This run uses the IHP SG13G2 PDK with a modified .lib file. The gates' delay, capacitance and power values were changed, so the results differ from those of the original IHP SG13G2. The other PDK files (.lef, .gds, wire RC) are unchanged.

File: src/rtl/cdb_tag_tracker.sv
// cdb_tag_tracker: receiving end of the common data bus.
// Allocates result tags to issuing instructions, publishes the per-register
// pending-tag table, captures CDB broadcasts, writes results back to the
// register heap and frees the tags.
// Optional build macro: CDB_TAG_CHECK_EN adds the sticky tagErr output that
// flags spurious broadcasts (free tag on the bus) and issue overflow.
module cdb_tag_tracker #(
   parameter int TAG_W = 3,
   parameter int REG_N = 32
) (
   input  logic                   clk,
   input  logic                   rst,
   input  logic                   issueValid,
   input  logic [4:0]             issueRd,
   output logic                   issueReady,
   output logic [TAG_W-1:0]       issueTag,
   output logic [REG_N*TAG_W-1:0] regState,
   input  logic [31:0]            cdbData,
   input  logic [TAG_W-1:0]       cdbId,
   input  logic                   cdbInt,
   output logic                   wbEn,
   output logic [4:0]             wbAddr,
   output logic [31:0]            wbData,
`ifdef CDB_TAG_CHECK_EN
   output logic                   tagErr,
`endif
   output logic [TAG_W-1:0]       busyCount
);

   localparam int TAG_N = 1 << TAG_W;

   // busy_reg[0] is never set: tag 0 is the "no producer" marker
   logic [TAG_N-1:0]  busy_reg;
   logic [TAG_N-1:0]  busy_next;
   logic [4:0]        dest_reg [TAG_N];
   logic [TAG_W-1:0]  rs_reg   [REG_N];
   logic [TAG_W-1:0]  busy_count_reg;
   logic              wb_en_reg;
   logic [4:0]        wb_addr_reg;
   logic [31:0]       wb_data_reg;

   logic              alloc;
   logic              capture;
   logic [4:0]        cap_dest;
   logic              free_found;
   logic [TAG_W-1:0]  free_tag;

   // Lowest-numbered free tag among 1..TAG_N-1 (scan downward so the lowest wins)
   always_comb begin
      free_found = 1'b0;
      free_tag   = '0;
      for (int t = TAG_N - 1; t >= 1; t--) begin
         if (!busy_reg[t]) begin
            free_found = 1'b1;
            free_tag   = TAG_W'(t);
         end
      end
   end

   assign issueReady = free_found;
   assign issueTag   = free_tag;

   assign alloc    = issueValid && issueReady;
   // Internal traffic, idle bus and broadcasts naming a free tag are ignored
   assign capture  = (cdbId != '0) && !cdbInt && busy_reg[cdbId];
   assign cap_dest = dest_reg[cdbId];

   // Next busy map: the allocated tag is free and the captured one busy, so
   // the two updates never touch the same bit.
   always_comb begin
      busy_next = busy_reg;
      if (capture) busy_next[cdbId] = 1'b0;
      if (alloc)   busy_next[free_tag] = 1'b1;
      busy_next[0] = 1'b0;
   end

   // Tag bookkeeping: busy map, destination per tag and allocation count
   always_ff @(posedge clk or negedge rst) begin
      if (!rst) begin
         busy_reg       <= '0;
         busy_count_reg <= '0;
         for (int t = 0; t < TAG_N; t++) dest_reg[t] <= '0;
      end else begin
         busy_reg <= busy_next;
         if (alloc) dest_reg[free_tag] <= issueRd;
         if (alloc && !capture)
            busy_count_reg <= busy_count_reg + 1'b1;
         else if (capture && !alloc)
            busy_count_reg <= busy_count_reg - 1'b1;
      end
   end

   assign busyCount = busy_count_reg;

   // Register heap write port: one pulse per accepted capture, data held otherwise
   always_ff @(posedge clk or negedge rst) begin
      if (!rst) begin
         wb_en_reg   <= 1'b0;
         wb_addr_reg <= '0;
         wb_data_reg <= '0;
      end else begin
         wb_en_reg <= 1'b0;
         if (capture) begin
            wb_en_reg   <= (cap_dest != 5'd0);
            wb_addr_reg <= cap_dest;
            wb_data_reg <= cdbData;
         end
      end
   end

   assign wbEn   = wb_en_reg;
   assign wbAddr = wb_addr_reg;
   assign wbData = wb_data_reg;

   // Register 0 is hardwired and never renamed
   always_comb rs_reg[0] = '0;
   assign regState[TAG_W-1:0] = '0;

   generate
      for (genvar gi = 1; gi < REG_N; gi++) begin : g_reg
         // Pending tag for register gi: a new rename wins over a capture, and a
         // capture only clears the field if it still names the broadcast tag.
         always_ff @(posedge clk or negedge rst) begin
            if (!rst) begin
               rs_reg[gi] <= '0;
            end else if (alloc && (issueRd == 5'(gi))) begin
               rs_reg[gi] <= free_tag;
            end else if (capture && (cap_dest == 5'(gi)) && (rs_reg[gi] == cdbId)) begin
               rs_reg[gi] <= '0;
            end
         end
         assign regState[gi*TAG_W +: TAG_W] = rs_reg[gi];
      end
   endgenerate

`ifdef CDB_TAG_CHECK_EN
   logic tag_err_reg;

   // Sticky error: spurious broadcast of a free tag, or issue while full
   always_ff @(posedge clk or negedge rst) begin
      if (!rst) begin
         tag_err_reg <= 1'b0;
      end else if (((cdbId != '0) && !cdbInt && !busy_reg[cdbId]) ||
                   (issueValid && !issueReady)) begin
         tag_err_reg <= 1'b1;
      end
   end

   assign tagErr = tag_err_reg;
`endif

endmodule
File: config.mk
export PLATFORM = ihp-sg13g2
export DESIGN_NAME = cdb_tag_tracker
export DESIGN_NICKNAME = d
export VERILOG_FILES = /design/src/rtl/cdb_tag_tracker.sv
export SDC_FILE = /design/constraint.sdc
export NUM_CORES = 1
export LEC_CHECK = 0
export BUFFER_PORTS_ARGS = -buffer_cell sg13g2_buf_2
export CORE_MARGIN = 20
export CORE_UTILIZATION = 30
export CTS_BUF_LIST = sg13g2_buf_2 sg13g2_buf_4 sg13g2_buf_8
export DETAILED_ROUTE_END_ITERATION = 8
export LIB_FILES = /design/modified/sg13g2_stdcell_typ_1p20V_25C.lib
export PLACE_DENSITY_LB_ADDON = 0.08
export SKIP_CTS_REPAIR_TIMING = 1
export SLEW_MARGIN = 10
export SYNTH_ARGS = -nofsm -noshare
export SYNTH_HDL_FRONTEND = slang
export SYNTH_SLANG_ARGS = --single-unit
File: constraint.sdc
create_clock -name clk -period 1.88 [get_ports clk]
set_input_delay 0.094 -clock clk [delete_from_list [all_inputs] [get_ports clk]]
set_output_delay 0.094 -clock clk [all_outputs]
set_load 0.01 [all_outputs]
File: ihp-sg13g2_excerpts/config.mk
# Some lines of ihp-sg13g2/config.mk
# A value set with ?= is a default, which the design's own settings replace.
export DONT_USE_CELLS += \
sg13g2_lgcp_1 \
sg13g2_sighold \
sg13g2_slgcp_1 \
sg13g2_dfrbp_2
export IO_PLACER_V ?= Metal2
export IO_PLACER_H ?= Metal3
export CORE_MARGIN ?= 17.5
export PLACE_DENSITY ?= 0.65
export MIN_ROUTING_LAYER    ?= Metal2
export MAX_ROUTING_LAYER    ?= Metal5
File: ihp-sg13g2_excerpts/tech.lef
# Some lines of ihp-sg13g2/lef/sg13g2_tech.lef
LAYER Metal1
  TYPE ROUTING ;
  DIRECTION HORIZONTAL ;
  PITCH 0.42 ;
  WIDTH 0.16 ;
END Metal1
LAYER Metal2
  TYPE ROUTING ;
  DIRECTION VERTICAL ;
  PITCH 0.48 ;
  WIDTH 0.20 ;
END Metal2
LAYER Metal3
  TYPE ROUTING ;
  DIRECTION HORIZONTAL ;
  PITCH 0.42 ;
  WIDTH 0.20 ;
END Metal3
LAYER Metal4
  TYPE ROUTING ;
  DIRECTION VERTICAL ;
  PITCH 0.48 ;
  WIDTH 0.20 ;
END Metal4
LAYER Metal5
  TYPE ROUTING ;
  DIRECTION HORIZONTAL ;
  PITCH 0.42 ;
  WIDTH 0.20 ;
END Metal5
# Some lines of ihp-sg13g2/lef/sg13g2_stdcell.lef
SITE CoreSite
  CLASS CORE ;
  SIZE 0.48 BY 3.78 ;
END CoreSite
File: ihp-sg13g2_excerpts/setRC.tcl
# Some lines of ihp-sg13g2/setRC.tcl
# Resistance in kohm and capacitance in pF, per um of wire. Final timing uses extracted values instead.
set_layer_rc -layer Metal2 -resistance 2.53519E-03 -capacitance 1.69121E-04
set_layer_rc -layer Metal3 -resistance 1.54329E-03 -capacitance 1.82832E-04
set_layer_rc -layer Metal4 -resistance 6.31424E-04 -capacitance 1.66454E-04
set_layer_rc -layer Metal5 -resistance 6.84051E-04 -capacitance 8.57431E-05
set_wire_rc -signal -resistance 2.07259E-03 -capacitance 1.73072E-04
set_wire_rc -clock -resistance 2.48603E-03 -capacitance 1.44812E-04
File: ihp-sg13g2_excerpts/modified/cells.lib
/* Modified .lib (not the original IHP SG13G2 values) */
/* An excerpt, not the whole library; the values are the modified ones that the flow read. It holds,
   for a selection of cell families, the type with the most instances after synthesis of the first
   run. It also covers part of the worst setup path after layout of the first run. Some of that
   path's arcs have their delay table, with only the index points near the path's slews and loads.
   Of an arc's conditions, only those that set its delay on the path are kept. Further tables are
   examples, with their first few index points only. Everything else is left out. */
/* /design/modified/sg13g2_stdcell_typ_1p20V_25C.lib (modified) */
library (sg13g2_stdcell_typ_1p20V_25C) {
  delay_model : table_lookup;
  capacitive_load_unit (1,pf);
  leakage_power_unit : "1pW";
  time_unit : "1ns";
  voltage_unit : "1V";
  input_threshold_pct_fall : 50;
  input_threshold_pct_rise : 50;
  nom_voltage : 1.2;
  output_threshold_pct_fall : 50;
  output_threshold_pct_rise : 50;
  slew_lower_threshold_pct_fall : 20;
  slew_lower_threshold_pct_rise : 20;
  slew_upper_threshold_pct_fall : 80;
  slew_upper_threshold_pct_rise : 80;
  power_lut_template (POWER_7x7ds1) {
    variable_1 : input_transition_time;
    variable_2 : total_output_net_capacitance;
  }
  lu_table_template (TIMING_DELAY_7x7ds1) {
    variable_1 : input_net_transition;
    variable_2 : total_output_net_capacitance;
  }
  power_lut_template (passive_POWER_7x1ds1) {
    variable_1 : input_transition_time;
  }
  cell (sg13g2_a221oi_1) {
    area : 14.5152;
    pin (Y) {
      direction : "output";
      function : "!((A1*A2)+(B1*B2)+C1)";
      timing () {
        related_pin : "B1";
        timing_sense : negative_unate;
        timing_type : combinational;
        when : "(A1 * !A2 * B2 * !C1)";
        cell_fall (TIMING_DELAY_7x7ds1) {
          index_1 ("0.0186, 0.0966");
          index_2 ("0.001, 0.0234");
          values ( \
            "0.0571234, 0.175679", \
            "0.096544, 0.228584" \
          );
        }
      }
    }
    pin (A1) {
      direction : "input";
      capacitance : 0.0034412;
    }
    pin (A2) {
      direction : "input";
      capacitance : 0.00348287;
    }
    pin (B1) {
      direction : "input";
      capacitance : 0.00339245;
    }
    pin (B2) {
      direction : "input";
      capacitance : 0.00350388;
    }
    pin (C1) {
      direction : "input";
      capacitance : 0.00331284;
    }
  }
  cell (sg13g2_a22oi_1) {
    area : 10.8486;
    cell_leakage_power : 106.926;
    pin (Y) {
      direction : "output";
      function : "!((A1*A2)+(B1*B2))";
    }
    pin (A1) {
      direction : "input";
      capacitance : 0.00360019;
    }
    pin (A2) {
      direction : "input";
      capacitance : 0.003591;
    }
    pin (B1) {
      direction : "input";
      capacitance : 0.00352393;
    }
    pin (B2) {
      direction : "input";
      capacitance : 0.00349785;
    }
  }
  cell (sg13g2_and2_1) {
    area : 9.072;
    cell_leakage_power : 116.969;
    pin (X) {
      direction : "output";
      function : "(A*B)";
      timing () {
        related_pin : "A";
        timing_sense : positive_unate;
        timing_type : combinational;
        cell_rise (TIMING_DELAY_7x7ds1) {
          index_1 ("0.0186, 0.0966");
          index_2 ("0.001, 0.0234, 0.039");
          values ( \
            "0.0676235, 0.137784, 0.182361", \
            "0.100457, 0.17161, 0.216109" \
          );
        }
      }
    }
    pin (A) {
      direction : "input";
      capacitance : 0.00233916;
    }
    pin (B) {
      direction : "input";
      capacitance : 0.00233323;
    }
  }
  cell (sg13g2_buf_1) {
    area : 7.2576;
    cell_leakage_power : 78.3251;
    pin (X) {
      direction : "output";
      function : "A";
      timing () {
        related_pin : "A";
        timing_sense : positive_unate;
        timing_type : combinational;
        cell_fall (TIMING_DELAY_7x7ds1) {
          index_1 ("0.0186, 0.0966, 0.174");
          index_2 ("0.001, 0.0234");
          values ( \
            "0.0569142, 0.116522", \
            "0.0923198, 0.153507", \
            "0.113855, 0.176541" \
          );
        }
      }
    }
    pin (A) {
      direction : "input";
      capacitance : 0.0026708;
    }
  }
  cell (sg13g2_dfrbpq_1) {
    area : 48.9888;
    cell_leakage_power : 316.52;
    pin (Q) {
      direction : "output";
      function : "IQ";
      timing () {
        related_pin : "CLK";
        timing_sense : non_unate;
        timing_type : rising_edge;
        cell_rise (TIMING_DELAY_7x7ds1) {
          index_1 ("0.0186, 0.0966, 0.174");
          index_2 ("0.001, 0.0234, 0.039");
          values ( \
            "0.204769, 0.290238, 0.346982", \
            "0.253987, 0.34021, 0.397106", \
            "0.287613, 0.373677, 0.430559" \
          );
        }
      }
    }
    pin (CLK) {
      direction : "input";
      capacitance : 0.00279738;
      internal_power () {
        rise_power (passive_POWER_7x1ds1) {
          index_1 ("0.0186, 0.0966");
          values ( \
            "0.0082851, 0.00799537" \
          );
        }
      }
    }
    pin (D) {
      direction : "input";
      capacitance : 0.00143382;
    }
    pin (RESET_B) {
      direction : "input";
      capacitance : 0.00513753;
    }
    ff (IQ,IQN) {
      clear : "RESET_B'";
      clocked_on : "CLK";
      next_state : "D";
    }
  }
  cell (sg13g2_inv_1) {
    area : 5.4432;
    cell_leakage_power : 64.2633;
    pin (Y) {
      direction : "output";
      function : "!(A)";
      timing () {
        related_pin : "A";
        timing_sense : negative_unate;
        timing_type : combinational;
        cell_rise (TIMING_DELAY_7x7ds1) {
          index_1 ("0.0186, 0.0966, 0.174");
          index_2 ("0.001, 0.0234");
          values ( \
            "0.0228268, 0.0942356", \
            "0.0442151, 0.141391", \
            "0.0548998, 0.178743" \
          );
        }
      }
    }
    pin (A) {
      direction : "input";
      capacitance : 0.00252336;
    }
  }
  cell (sg13g2_mux2_1) {
    area : 18.144;
    cell_leakage_power : 211.852;
    pin (X) {
      direction : "output";
      function : "(!S*A0)+(S*A1)";
      timing () {
        related_pin : "A0";
        timing_sense : positive_unate;
        timing_type : combinational;
        cell_rise (TIMING_DELAY_7x7ds1) {
          index_1 ("0.0186, 0.0966, 0.174, 0.3294");
          index_2 ("0.001, 0.0234, 0.039");
          values ( \
            "0.113533, 0.215019, 0.278809", \
            "0.164568, 0.266532, 0.330461", \
            "0.199297, 0.302544, 0.366679", \
            "0.249419, 0.354726, 0.418499" \
          );
        }
      }
      internal_power () {
        related_pin : "S";
        rise_power (POWER_7x7ds1) {
          index_1 ("0.0186, 0.0966, 0.174");
          index_2 ("0.001, 0.0234, 0.039");
          values ( \
            "0.00762449, 0.00794419, 0.00796729", \
            "0.00754776, 0.00785125, 0.00790031", \
            "0.00752155, 0.00776557, 0.00781732" \
          );
        }
      }
    }
    pin (A0) {
      direction : "input";
      capacitance : 0.00264152;
    }
    pin (A1) {
      direction : "input";
      capacitance : 0.00274038;
    }
    pin (S) {
      direction : "input";
      capacitance : 0.00479779;
    }
  }
  cell (sg13g2_nand2_1) {
    area : 7.2576;
    cell_leakage_power : 95.8698;
    pin (Y) {
      direction : "output";
      function : "!(A*B)";
      timing () {
        related_pin : "A";
        timing_sense : negative_unate;
        timing_type : combinational;
        cell_rise (TIMING_DELAY_7x7ds1) {
          index_1 ("0.0186, 0.0966, 0.174");
          index_2 ("0.001, 0.0234");
          values ( \
            "0.0197647, 0.0755685", \
            "0.0380239, 0.112676", \
            "0.047136, 0.142078" \
          );
        }
      }
    }
    pin (A) {
      direction : "input";
      capacitance : 0.00253962;
    }
    pin (B) {
      direction : "input";
      capacitance : 0.00262075;
    }
  }
  cell (sg13g2_nor2_1) {
    area : 7.2576;
    cell_leakage_power : 83.7527;
    pin (Y) {
      direction : "output";
      function : "!(A+B)";
    }
    pin (A) {
      direction : "input";
      capacitance : 0.00307109;
    }
    pin (B) {
      direction : "input";
      capacitance : 0.00294825;
    }
  }
  cell (sg13g2_nor4_2) {
    area : 21.7728;
    pin (Y) {
      direction : "output";
      function : "!(A+B+C+D)";
      timing () {
        related_pin : "A";
        timing_sense : negative_unate;
        timing_type : combinational;
        cell_rise (TIMING_DELAY_7x7ds1) {
          index_1 ("0.0186, 0.0966");
          index_2 ("0.001, 0.0468");
          values ( \
            "0.11454, 0.397697", \
            "0.14076, 0.424484" \
          );
        }
      }
    }
    pin (A) {
      direction : "input";
      capacitance : 0.00581647;
    }
    pin (B) {
      direction : "input";
      capacitance : 0.00577433;
    }
    pin (C) {
      direction : "input";
      capacitance : 0.00572878;
    }
    pin (D) {
      direction : "input";
      capacitance : 0.00558931;
    }
  }
  cell (sg13g2_o21ai_1) {
    area : 9.072;
    cell_leakage_power : 101.312;
    pin (Y) {
      direction : "output";
      function : "!((A1+A2)*B1)";
      timing () {
        related_pin : "A1";
        timing_sense : negative_unate;
        timing_type : combinational;
        cell_rise (TIMING_DELAY_7x7ds1) {
          index_1 ("0.0186, 0.0966");
          index_2 ("0.001, 0.0234, 0.039");
          values ( \
            "0.0581521, 0.194555, 0.287956", \
            "0.082953, 0.222748, 0.316395" \
          );
        }
      }
    }
    pin (A1) {
      direction : "input";
      capacitance : 0.00414701;
    }
    pin (A2) {
      direction : "input";
      capacitance : 0.00410894;
    }
    pin (B1) {
      direction : "input";
      capacitance : 0.00394784;
    }
  }
  cell (sg13g2_or2_1) {
    area : 9.072;
    cell_leakage_power : 70.0859;
    pin (X) {
      direction : "output";
      function : "(A+B)";
    }
    pin (A) {
      direction : "input";
      capacitance : 0.00244406;
    }
    pin (B) {
      direction : "input";
      capacitance : 0.00227415;
    }
  }
  cell (sg13g2_or3_2) {
    area : 14.5152;
    pin (X) {
      direction : "output";
      function : "(A+B+C)";
      timing () {
        related_pin : "A";
        timing_sense : positive_unate;
        timing_type : combinational;
        cell_fall (TIMING_DELAY_7x7ds1) {
          index_1 ("0.0186, 0.0966, 0.174");
          index_2 ("0.001, 0.0468, 0.078");
          values ( \
            "0.190503, 0.293921, 0.340568", \
            "0.221597, 0.325688, 0.372334", \
            "0.244767, 0.349239, 0.395939" \
          );
        }
      }
    }
    pin (A) {
      direction : "input";
      capacitance : 0.00255983;
    }
    pin (B) {
      direction : "input";
      capacitance : 0.00249632;
    }
    pin (C) {
      direction : "input";
      capacitance : 0.00237274;
    }
  }
  cell (sg13g2_tielo) {
    area : 7.2576;
    cell_leakage_power : 55.5341;
    pin (L_LO) {
      direction : "output";
      function : "0";
    }
  }
  cell (sg13g2_xnor2_1) {
    area : 14.5152;
    cell_leakage_power : 171.395;
    pin (Y) {
      direction : "output";
      function : "!(A^B)";
      timing () {
        related_pin : "A";
        timing_sense : non_unate;
        timing_type : combinational;
        cell_rise (TIMING_DELAY_7x7ds1) {
          index_1 ("0.0186, 0.0966, 0.174");
          index_2 ("0.001, 0.0234, 0.039");
          values ( \
            "0.0549401, 0.188279, 0.27911", \
            "0.0827572, 0.220769, 0.311968", \
            "0.100038, 0.248831, 0.340817" \
          );
        }
      }
      internal_power () {
        related_pin : "B";
        rise_power (POWER_7x7ds1) {
          index_1 ("0.0186, 0.0966");
          index_2 ("0.001, 0.0234, 0.039");
          values ( \
            "0.00548872, 0.0054659, 0.00534138", \
            "0.00525605, 0.00536483, 0.0053384" \
          );
        }
      }
    }
    pin (A) {
      direction : "input";
      capacitance : 0.00674615;
    }
    pin (B) {
      direction : "input";
      capacitance : 0.00610597;
    }
  }
}
(results with the modified .lib)
# Use of the excerpt's cells after synthesis of the first run

Cells by type:

| cell type        | number | total area (µm²) |
|---|---|---|
| dfrbpq_1         | 176    | 8622.0 |
| xnor2_1          | 96     | 1393.5 |
| nand2_1          | 90     | 653.2 |
| mux2_1           | 82     | 1487.8 |
| o21ai_1          | 74     | 671.3 |
| a22oi_1          | 69     | 748.6 |
| nor2_1           | 67     | 486.3 |
| buf_1            | 54     | 391.9 |
| a221oi_1         | 30     | 435.5 |
| inv_1            | 11     | 59.9 |
| and2_1           | 7      | 63.5 |
| or2_1            | 6      | 54.4 |
| nor4_2           | 1      | 21.8 |
| tielo            | 1      | 7.3 |
| other types (20) | 163    | 1979.5 |
| total            | 927    | 17076.3 |

# Cell delays on the worst setup path of the routed design of the first run

Extracted parasitics: loads include the wires, and delays are computed at the effective capacitance, not at the whole load.

Path kind: reg2reg
Launch clock arrival: 0.3570 ns

Arc by arc:

| cell type | arc    | edge in and out | wire delay to the input (ns) | input slew (ns) | load capacitance (pF) | cell delay (ns) |
|---|---|---|---|---|---|---|
| dfrbpq_1  | CLK->Q | rise->rise      | 0.0000                       | 0.0328          | 0.0235                | 0.2994 |
| mux2_1    | A0->X  | rise->rise      | 0.0003                       | 0.1326          | 0.0060                | 0.2038 |
| a221oi_1  | B1->Y  | rise->fall      | 0.0001                       | 0.0644          | 0.0114                | 0.1389 |
| or3_2     | A->X   | fall->fall      | 0.0001                       | 0.1568          | 0.0344                | 0.3150 |
| buf_1     | A->X   | fall->fall      | 0.0008                       | 0.1056          | 0.0070                | 0.1112 |
| nor4_2    | A->Y   | fall->rise      | 0.0001                       | 0.0358          | 0.0153                | 0.2088 |
| buf_8     | A->X   | rise->rise      | 0.0002                       | 0.1963          | 0.0365                | 0.1487 |
| buf_1     | A->X   | rise->rise      | 0.0008                       | 0.0414          | 0.0128                | 0.1016 |
| a22oi_1   | A1->Y  | rise->fall      | 0.0000                       | 0.0654          | 0.0025                | 0.0877 |

Data arrival time: 1.9748 ns
Required time: 2.0690 ns
Slack: 0.0942 ns

(results with the modified .lib)
==> impl_metrics.csv, run 1 <==
group,metric,value,unit
cells_and_area,fin_area,0.0221,mm2
detailed_routing,wl,46.4,mm
cells_and_area,nFillCells,3495,
detailed_routing,metal2_length,24.3,mm
clocking,cts_inserted_buffers,49,
detailed_routing,drtAntennaViolNets,0,
die,die-width,279,um
setup_path,cp.depth,8,
grt,grt_start_max_net_pins,17,
cells_and_area,largest_register_ffs,93,
setup_path,crit_path_cell_trace,"mux2_1 -> a221oi_1 -> or3_2 -> buf_1 -> nor4_2 -> buf_8 -> buf_1 -> a22oi_1",
power,power-per-cell-area,654,mW/mm2
setup_path,crit_path_frequent_cell,"buf_1",
synthesis,synth.ff_latch_count,176,
synthesis,synth-main-ff-cell,"dfrbpq_1",
power,power.switching,0.00487,W
synthesis,synth_cells,927,
setup_path,end_kind,"flip-flop",
power,irDropWorstVdd,11.4,mV
die,core_area,0.0558,mm2
sta,slew_headroom,83.7,%
setup_path,cp_slowest_cell,"or3_2",
worst_hold_path,hold_depth,3,
synthesis,syn_area,0.0171,mm2
setup_path,cp.required,2.07,ns
detailed_routing,num_vias,8356,
job,drv_cap,0,
place,place_area,0.0202,mm2
grt,antenna_found_initial,0,
detailed_routing,drt-pass1-iter-count,4,
power,internal-power,0.00959,W
setup_path,worst-setup-path-type,"reg -> reg",
setup_path,critPathTopFamily,"simple AND/OR/NAND/NOR gates",
detailed_routing,wl_metal4,494,um
run_status,outcome,"finished, violations left",
grt,grt_pass1_vias,9069,
sta,hold_viol,0,
place,portBuffers,181,
die,io_pins,185,
die,die_area,0.0776,mm2
run_status,violations,"fanout limit",
clocking,h-tree-depth,5,
setup_path,cp_max_fo,7,
sta,tns,0,ns
place,gp_congestion,0.522,
setup_path,critPathBufInv,3,
setup_path,r2r_cells,8,
cells_and_area,drive_above_1_share,25.5,%
place,place_ws,0.00735,ns
die,die_y,279,um
power,power.share.sequential,45.0,%
power,p_leak,2090,nW
clocking,clock_path_buffers,3,
worst_hold_path,hp-class,"in -> reg",
grt,grt_pass1_wl,67.3,mm
sta,setup_viol,0,
sta,fin_crit_sh,95.0,%
place,post-dp-hpwl,35.9,mm
die,start_util,30.6,%
clocking,cts.sinks,176,
synthesis,synth_cell_types,34,
setup_path,cp.arrival,1.97,ns
synthesis,syn_area_per_cell,18.4,um2
power,combPwrFrac,33.5,%
detailed_routing,drt_iter0_markers,329,
sta,skew,0.00648,ns
grt,grt.total_usage,7.68,%
clocking,cts-root-buf,"buf_8",
cells_and_area,stdcell_count,1359,
cells_and_area,insertedDiodeCount,0,
setup_path,slowest_delay,0.32,ns
detailed_routing,route.detailed.drc,0,
grt,overflow,0,
place,dp.cells,1259,
synthesis,synth_seq_area_share,50.5,%
sta,slew_viol_final,0,
clocking,cts_tree,"built",
clocking,clk_latency,0.36,ns
detailed_routing,via_per_inst,6.15,
die,tap-cell-count,0,
die,num_rows,62,
sta,fin_ws,0.0942,ns
sta,fmax,560,MHz
detailed_routing,wire_per_inst,34.2,um
cells_and_area,final_util,39.6,%
synthesis,yosys_warnings,1,
power,swShare,33.7,%
sta,layout_min_cycle_time,1.79,ns
sta,drv_fanout,1,
sta,worst_slew_pin_slew,0.410,ns
cells_and_area,syn_to_final_growth,29.5,%
power,clkPwrFrac,21.5,%
setup_path,worstSetupStartpointType,"flip-flop",
clocking,clk_pin_slew,0.03,ns
cells_and_area,fin_nets,1389,
detailed_routing,wl_metal3,21.7,mm
## path summary, 6_finish.rpt
check | to | start | slack, ns
setup reg to reg | regState[7]$_DFFE_PN0P_ | busy_reg[4]$_DFF_PN0_ | 0.09
max in group asynchronous | wbData[20]$_DFFE_PN0P_ | rst | 1.13
hold / removal | busy_reg[1]$_DFF_PN0_ | cdbInt | 0.03
hold reg to reg | wbAddr[0]$_DFFE_PN0P_ | wbAddr[0]$_DFFE_PN0P_ | 0.34
min in group asynchronous | busy_reg[1]$_DFF_PN0_ | rst | 0.19
setup / recovery | regState[7]$_DFFE_PN0P_ | busy_reg[4]$_DFF_PN0_ | 0.09
## Yosys cell counts (3+ instances only)
cell type / count / area, um2
a21o_1: 3 / 38.1
a21oi_1: 4 / 36.3
a221oi_1: 30 / 435
a22oi_1: 69 / 749
and2_1: 7 / 63.5
and4_1: 3 / 43.5
buf_1: 54 / 392
buf_16: 3 / 136
buf_2: 19 / 172
buf_4: 9 / 131
buf_8: 3 / 70.8
dfrbpq_1: 176 / 8620
inv_1: 11 / 59.9
mux2_1: 82 / 1490
mux2_2: 4 / 79.8
mux4_1: 4 / 152
nand2_1: 90 / 653
nand2b_1: 7 / 63.5
nand3_1: 39 / 354
nand4_1: 4 / 43.5
nor2_1: 67 / 486
nor2b_1: 11 / 99.8
nor3_1: 5 / 45.4
nor3_2: 3 / 49.0
nor4_1: 37 / 403
o21ai_1: 74 / 671
or2_1: 6 / 54.4
xnor2_1: 96 / 1390
## placed cells by master, fill, tap and decap left out, types with 66 or more instances in the layout
cell type  instances
buf_2            239
dfrbpq_1         176
buf_1            155
xnor2_1           96
nand2_1           90
mux2_1            82
buf_8             77
o21ai_1           74
a22oi_1           69
nor2_1            66
## stage by stage
stage	hold WS (ns)	total power, W
after CTS	-0.0512	0.0146
after global placement	0.339	0.0114
after global routing	0.0161	0.0154
after floorplan	0.221	0.00872
after detailed placement	0.335	0.0114
final	0.0254	0.0145
## kinds of logic after synthesis
family                    share of synthesized area, %
DFF                                               50.5
and+or+nand+nor                                   14.1
xor gates and xnor gates                          8.25
buffers and inverters                             5.67
AOI/OAI and AO/OA                                 11.4
other                                           0.0425
muxes                                             10.1
## worst min-delay path, cell delays in order
cell and delay [ns]:
buf_2 0.08, nor4_1 0.05, o21ai_1 0.07
## power groups by stage
stage / Combinational [W] / Sequential [W] / Clock (W)
after CTS: 0.00485 / 0.00655 / 0.00316
after global placement: 0.00484 / 0.00659 / 0
after floorplan: 0.00224 / 0.00648 / 0
after detailed placement: 0.00484 / 0.00657 / 0
final: 0.00484 / 0.00651 / 0.00311
after global routing: 0.00536 / 0.00668 / 0.00332
## per-layer routing
metal / GRT usage, % / share of wire (%) / up-vias
Metal4: 0.0556 / 1.1 / 0
Metal3: 13.3 / 47 / 83
Metal5: 0 / 0 / -
Metal1: - / - / 4307
Metal2: 17.7 / 52 / 3966
## area by class of cell
| type | instances | area, um2 | area share, % |
|---|---|---|---|
| repair buffers | 453 | 4580 | 20.7 |
| multi-input cells | 650 | 7530 | 34.0 |
| flip-flops and latches | 176 | 8620 | 39.0 |
| clock buffers | 65 | 1300 | 5.88 |
| inverters | 12 | 67.1 | 0.303 |
| tie cells | 3 | 21.8 | 0.0984 |
Note: power is estimated with default switching activity, not from simulation.
==> run 2, diff against run 1 <==
CELL_PAD_IN_SITES_DETAIL_PLACEMENT = 2   (was not set)
CELL_PAD_IN_SITES_GLOBAL_PLACEMENT = 2   (was not set)
(results with the modified .lib)
==> run 2 against run 1 <==
Effect of this change:
- largest cell class unchanged
- the flow still finishes with violations (fanout limit)
- non-clock buffer count is 17 higher
- global-route usage up 0.77 points
- sequential share of layout area up 0.14 points
- die area stayed put
- power is 1.2% higher
- via count up 1.6%
- worst hold slack better by 0.016 ns
- routed wire length rose by 9.9%
- clock power grew 1%
- core utilization fell by 0.10 points
- combinational power rose by 1%
- critical path type unchanged
- register-to-register slack better by 0.05 ns
==> impl_metrics.csv, run 2 (synthesized netlist as in run 1, its figures left out) <==
group,metric,value,unit
clocking,clk_latency,0.36,ns
setup_path,rr_startpoint,"busy_reg[4]$_DFF_PN0_",
die,tap-cell-count,0,
place,portBuffers,181,
cells_and_area,insertedDiodeCount,0,
grt,grt_pass1_vias,9392,
power,power-per-cell-area,663,mW/mm2
power,p_leak,2070,nW
setup_path,worst-setup-path-type,"reg -> reg",
die,num_rows,62,
detailed_routing,route.detailed.drc,0,
worst_hold_path,hp-class,"in -> reg",
clocking,cts.sinks,176,
sta,fmax,575,MHz
detailed_routing,drt_iter0_markers,344,
die,core_area,0.0558,mm2
sta,fin_crit_sh,92.6,%
grt,grt.total_usage,8.45,%
setup_path,startpoint,"busy_reg[4]$_DFF_PN0_",
detailed_routing,drtAntennaViolNets,0,
place,gp_congestion,0.531,
setup_path,worstSetupStartpointType,"flip-flop",
worst_hold_path,hold_path_end,"busy_reg[1]$_DFF_PN0_",
run_status,outcome,"finished, violations left",
cells_and_area,seqCellArea,0.00863,mm2
place,post-dp-hpwl,39.4,mm
die,die-width,279,um
clocking,h-tree-depth,5,
sta,slew_viol_final,0,
grt,grt_pass1_wl,73.9,mm
sta,drv_fanout,1,
cells_and_area,fin_nets,1406,
setup_path,cp_max_fo,5,
worst_hold_path,hold_depth,3,
cells_and_area,final_cell_mix,"buf_2 (246), buf_1 (174), dfrbpq_1 (171)",
detailed_routing,wl,51.0,mm
sta,setup_viol,0,
cells_and_area,layout_commonest_cell,"buf_2",
detailed_routing,drt-pass1-iter-count,4,
worst_hold_path,min-delay-start,"cdbInt",
detailed_routing,via_per_inst,6.17,
sta,skew,0.00953,ns
sta,rsz0062_at_grt,"yes",
grt,overflow,0,
cells_and_area,nFillCells,3704,
sta,slew_headroom,82.5,%
die,die_y,279,um
grt,grt_start_max_net_pins,17,
detailed_routing,num_vias,8488,
sta,fin_ws,0.140,ns
cells_and_area,multi_input_area,0.00750,mm2
cells_and_area,syn_to_final_growth,29.2,%
job,drv_cap,0,
setup_path,cp.required,2.03,ns
sta,hold_viol,0,
setup_path,end_kind,"flip-flop",
cells_and_area,drive_above_1_share,25.2,%
clocking,cts-root-buf,"buf_8",
power,irDropWorstVdd,11.0,mV
sta,hold_ws,0.0418,ns
sta,layout_min_cycle_time,1.74,ns
die,io_pins,185,
detailed_routing,wire_per_inst,37.1,um
setup_path,cp.arrival,1.89,ns
setup_path,timing.rr.end,"regState[84]$_DFFE_PN0P_",
setup_path,r2r_cells,7,
clocking,cts_tree,"built",
clocking,clk_pin_slew,0.03,ns
grt,antenna_found_initial,0,
cells_and_area,largest_register_ffs,93,
run_status,violations,"fanout limit",
sta,worst_slew_pin_slew,0.439,ns
place,place_ws,-0.129,ns
clocking,clock_path_buffers,3,
clocking,cts_inserted_buffers,49,
setup_path,r2r_setup_slack,0.14,ns
die,die_area,0.0776,mm2
die,start_util,30.6,%
[run 2: changes by cell type in the layout (fill, tap and decap cells not counted)]
cell      previous run  this run
dfrbpq_1           176       171
nor4_2               5         2
nor4_1              33        36
dfrbpq_2             0         5
buf_8               77        69
buf_2              239       246
buf_1              155       174
buf_16               1         0
[run 2: worst max path at each step]
stage / slack, ns / to / cells after the start
final: 0.14 / regState[84]$_DFFE_PN0P_ / 7
after global routing: -0.003 / issueTag[0] / 8
after CTS: -0.31 / issueTag[0] / 8
after detailed placement: -0.13 / regState[84]$_DFFE_PN0P_ / 8
after global placement: -0.06 / regState[72]$_DFFE_PN0P_ / 8
after floorplan: 0.20 / regState[48]$_DFFE_PN0P_ / 7
[run 2: per-stage QoR]
stage	instance area, um2	util (%)	total power (W)	std cells	setup TNS (ns)
2_1_floorplan	17100	-	0.00872	929	0
3_3_place_gp	20100	36.1	0.0114	1272	-0.304
3_5_place_dp	20100	36.1	0.0115	1272	-1.75
4_1_cts	21400	38.4	0.0147	1337	-0.510
5_1_grt	22100	39.5	0.0156	1376	-0.00261
6_report	22100	39.5	0.0146	1376	0
[run 2: layer usage]
layer	wire length, um	share of wire [%]	GRT usage [%]	vias up
Metal1	-	-	-	4350
Metal5	0	0	0	-
Metal3	23100	45	14.2	56
Metal2	27500	54	20.2	4082
Metal4	344	0.67	0	0
[run 2: layout make-up]
class,instances,area share (%)
multi-input cells,650,34.0
flip-flops and latches,176,39.1
inverters,12,0.304
clock buffers,65,5.90
repair buffers,470,20.6
tie cells,3,0.0987
[run 2: power by group]
group	internal [W]	total [W]	switching [W]
combinational	0.00217	0.00491	0.00274
clock	0.00187	0.00315	0.00128
sequential	0.00555	0.00657	0.00102
total	0.00959	0.0146	0.00504
[run 2: worst max-delay path: stages, from the launching register on]
cell and delay, ns:
dfrbpq_2 0.27, mux2_1 0.19, a221oi_1 0.28, nor3_2 0.12
buf_2 0.13, and4_1 0.19, buf_1 0.15, a221oi_1 0.20
==> run 3, diff against run 2 <==
ABC_AREA = 1   (was not set)
CAP_MARGIN = 40   (was not set)
(results with the modified .lib)
==> run 3 against run 2 <==
Effect of this change:
- the flow still finishes with violations (fanout limit)
- power decreased by 1.8%
- clock skew decreased by 0.0024 ns
- critical path depth increased by 2
- synthesized area increased by 6.8%
- synthesized cell count increased by 30%
- largest power group unchanged
- routed wire length increased by 5.5%
- register-to-register slack improved by 0.22 ns
- core utilization decreased by 2.8 points
- count of clock-buffer cells in the layout unchanged
- critical endpoint is now issueTag[0]
- via count increased by 6.4%
==> impl_metrics.csv, run 3 <==
group,metric,value,unit
synthesis,syn_area,0.0182,mm2
setup_path,cp_max_fo,8,
setup_path,worst-setup-path-type,"reg -> out",
synthesis,synth.largest_area_cell,"dfrbpq_1",
clocking,clk_pin_slew,0.03,ns
die,core_area,0.0596,mm2
setup_path,cp.required,1.79,ns
synthesis,synth_seq_area_share,47.3,%
synthesis,yosys_warnings,1,
cells_and_area,syn_to_final_growth,20.1,%
setup_path,cp.arrival,1.58,ns
place,dp.cells,1465,
run_status,violations,"fanout limit",
cells_and_area,final_cell_mix,"nand2_1 (353), buf_2 (218), dfrbpq_1 (176)",
detailed_routing,metal2_length,28.0,mm
detailed_routing,wl_metal4,325,um
detailed_routing,via_per_inst,5.78,
cells_and_area,stdcell_count,1563,
place,portBuffers,181,
setup_path,worstSetupStartpointType,"flip-flop",
place,post-dp-hpwl,42.5,mm
power,power-per-cell-area,655,mW/mm2
setup_path,critPathTopFamily,"buffers and inverters",
sta,layout_min_cycle_time,1.67,ns
sta,skew,0.00713,ns
cells_and_area,largest_register_ffs,93,
detailed_routing,drtAntennaViolNets,0,
synthesis,synth_cell_types,27,
sta,drv_fanout,1,
setup_path,critPathBufInv,4,
synthesis,synthTopCellsByCount,"nand2_1 (353), dfrbpq_1 (176), nand3_1 (129), xor2_1 (93), inv_1 (85)",
die,die_area,0.0821,mm2
cells_and_area,fin_nets,1593,
die,start_util,30.6,%
die,tap-cell-count,0,
synthesis,syn_area_per_cell,15.1,um2
clocking,cts_tree,"built",
die,die-width,287,um
synthesis,synth.ff_latch_count,176,
detailed_routing,route.detailed.drc,0,
die,die_y,287,um
synthesis,yosys-top-cells-area,"dfrbpq_1 (47%), nand2_1 (14%), xor2_1 (7.4%)",
sta,rsz0062_at_grt,"no",
run_status,outcome,"finished, violations left",
sta,fmax,598,MHz
power,irDropWorstVdd,32.4,mV
cells_and_area,drive_above_1_share,25.7,%
clocking,clk_latency,0.36,ns
sta,worst_slew_pin_slew,0.472,ns
clocking,cts_inserted_buffers,49,
grt,antenna_found_initial,0,
setup_path,slowest_delay,0.29,ns
cells_and_area,final_util,36.8,%
cells_and_area,layout_commonest_cell,"nand2_1",
die,io_pins,185,
sta,slew_viol_final,0,
detailed_routing,highest_layer,"Metal4",
grt,grt_pass1_wl,77.4,mm
grt,grt_pass1_vias,9934,
sta,slew_headroom,81.2,%
cells_and_area,insertedDiodeCount,0,
clocking,cts-root-buf,"buf_8",
synthesis,synth_most_common_cell,"nand2_1",
sta,setup_viol,0,
setup_path,crit_path_cell_trace,"inv_1 -> o21ai_1 -> nand2_1 -> nand2_1 -> nand2_1 -> nand2_1 -> buf_4 -> buf_2 -> buf_2",
setup_path,crit_path_frequent_cell,"nand2_1",
detailed_routing,wl_metal3,25.5,mm
setup_path,cp_slowest_cell,"dfrbpq_1",
detailed_routing,wl,53.8,mm
detailed_routing,wire_per_inst,34.4,um
grt,grt.total_usage,8.43,%
grt,grt_start_max_net_pins,17,
clocking,cts.sinks,176,
clocking,clock_path_buffers,3,
power,p_leak,2290,nW
sta,hold_viol,0,
synthesis,yosys.area.top_type_share,47.3,%
synthesis,synth-main-ff-cell,"dfrbpq_1",
worst_hold_path,hp-class,"in -> reg",
setup_path,end_kind,"primary output",
grt,overflow,0,
job,drv_cap,0,
place,gp_congestion,0.517,
detailed_routing,num_vias,9027,
die,num_rows,64,
clocking,h-tree-depth,5,
sta,fin_crit_sh,88.9,%
detailed_routing,drt_iter0_markers,315,
detailed_routing,drt-pass1-iter-count,4,
synthesis,synth_cells,1207,
[run 3: cell count changes after synthesis, sizes merged, moves of 29 or more]
cell	before	now
nand2	90	411
xor2	1	93
nor4	38	0
a221oi	30	0
buf	88	58
xnor2	96	1
a22oi	69	0
nand3	39	129
nor3	8	37
mux2	86	0
inv	12	99
[run 3: report_power, final]
part | switching (W) | internal, W
combinational | 0.00295 | 0.00171
clock | 0.00129 | 0.00187
sequential | 0.000944 | 0.00560
[run 3: layout make-up]
| cell class | count | area (um2) |
|---|---|---|
| Sequential cell | 176 | 8620 |
| Clock buffer | 65 | 1300 |
| Inverter | 99 | 582 |
| Fill cell | 4141 | 37700 |
| Tie cell | 3 | 21.8 |
| Multi-Input combinational cell | 873 | 7990 |
| Timing Repair Buffer | 347 | 3390 |
[run 3: per-stage QoR]
stage	total power (W)	setup WS, ns	instance area, um2	hold slack, ns	setup TNS, ns
2_1_floorplan	0.00876	0.750	18300	0.215	0
3_3_place_gp	0.0112	0.157	20000	0.288	0
3_5_place_dp	0.0113	0.0467	20100	0.290	0
4_1_cts	0.0145	-0.122	21400	-0.113	-0.122
5_1_grt	0.0154	0.00681	21900	0.00609	0
6_report	0.0144	0.209	21900	0.0294	0
[run 3: cell families (layout without fill, tap and decap cells)]
group                  Yosys count  count (layout)  share of synthesized area, %
AO/OA/AOI/OAI                   84              84                          4.23
XOR/XNOR                        94              94                          7.48
buffers and inverters          157             511                          8.91
flip-flops                     176             176                          47.3
other                            1               3                        0.0398
AND/OR/NAND/NOR                695             695                          32.1
[run 3: path summary, 6_finish.rpt]
kind,startpoint,cells after the start,end,slack (ns)
max in group asynchronous,rst,4,dest_reg[30]$_DFFE_PN0P_,1.13
min,issueRd[3],3,dest_reg[28]$_DFFE_PN0P_,0.03
max,busy_reg[6]$_DFF_PN0_,9,issueTag[0],0.21
max reg2reg,busy_reg[5]$_DFF_PN0_,12,regState[19]$_DFFE_PN0P_,0.36
min in group asynchronous,rst,1,regState[87]$_DFFE_PN0P_,0.07
min reg2reg,dest_reg[32]$_DFFE_PN0P_,2,dest_reg[32]$_DFFE_PN0P_,0.35
[run 3: per-layer routing]
layer,global-route usage [%],vias to the layer above
Metal3,14.5,63
Metal2,19.7,4275
Metal5,0,-
Metal4,0.0105,0
Metal1,-,4689
[run 3: worst reg2reg max path, stage by stage (launching register included)]
cell	delay [ns]
dfrbpq_1	0.29
nand2_1	0.10
nor3_2	0.05
nand2_2	0.04
nand2_2	0.08
inv_4	0.07
nand2_1	0.14
inv_2	0.14
buf_1	0.15
nand2_1	0.14
inv_1	0.09
nand2_1	0.06
nand2_1	0.04
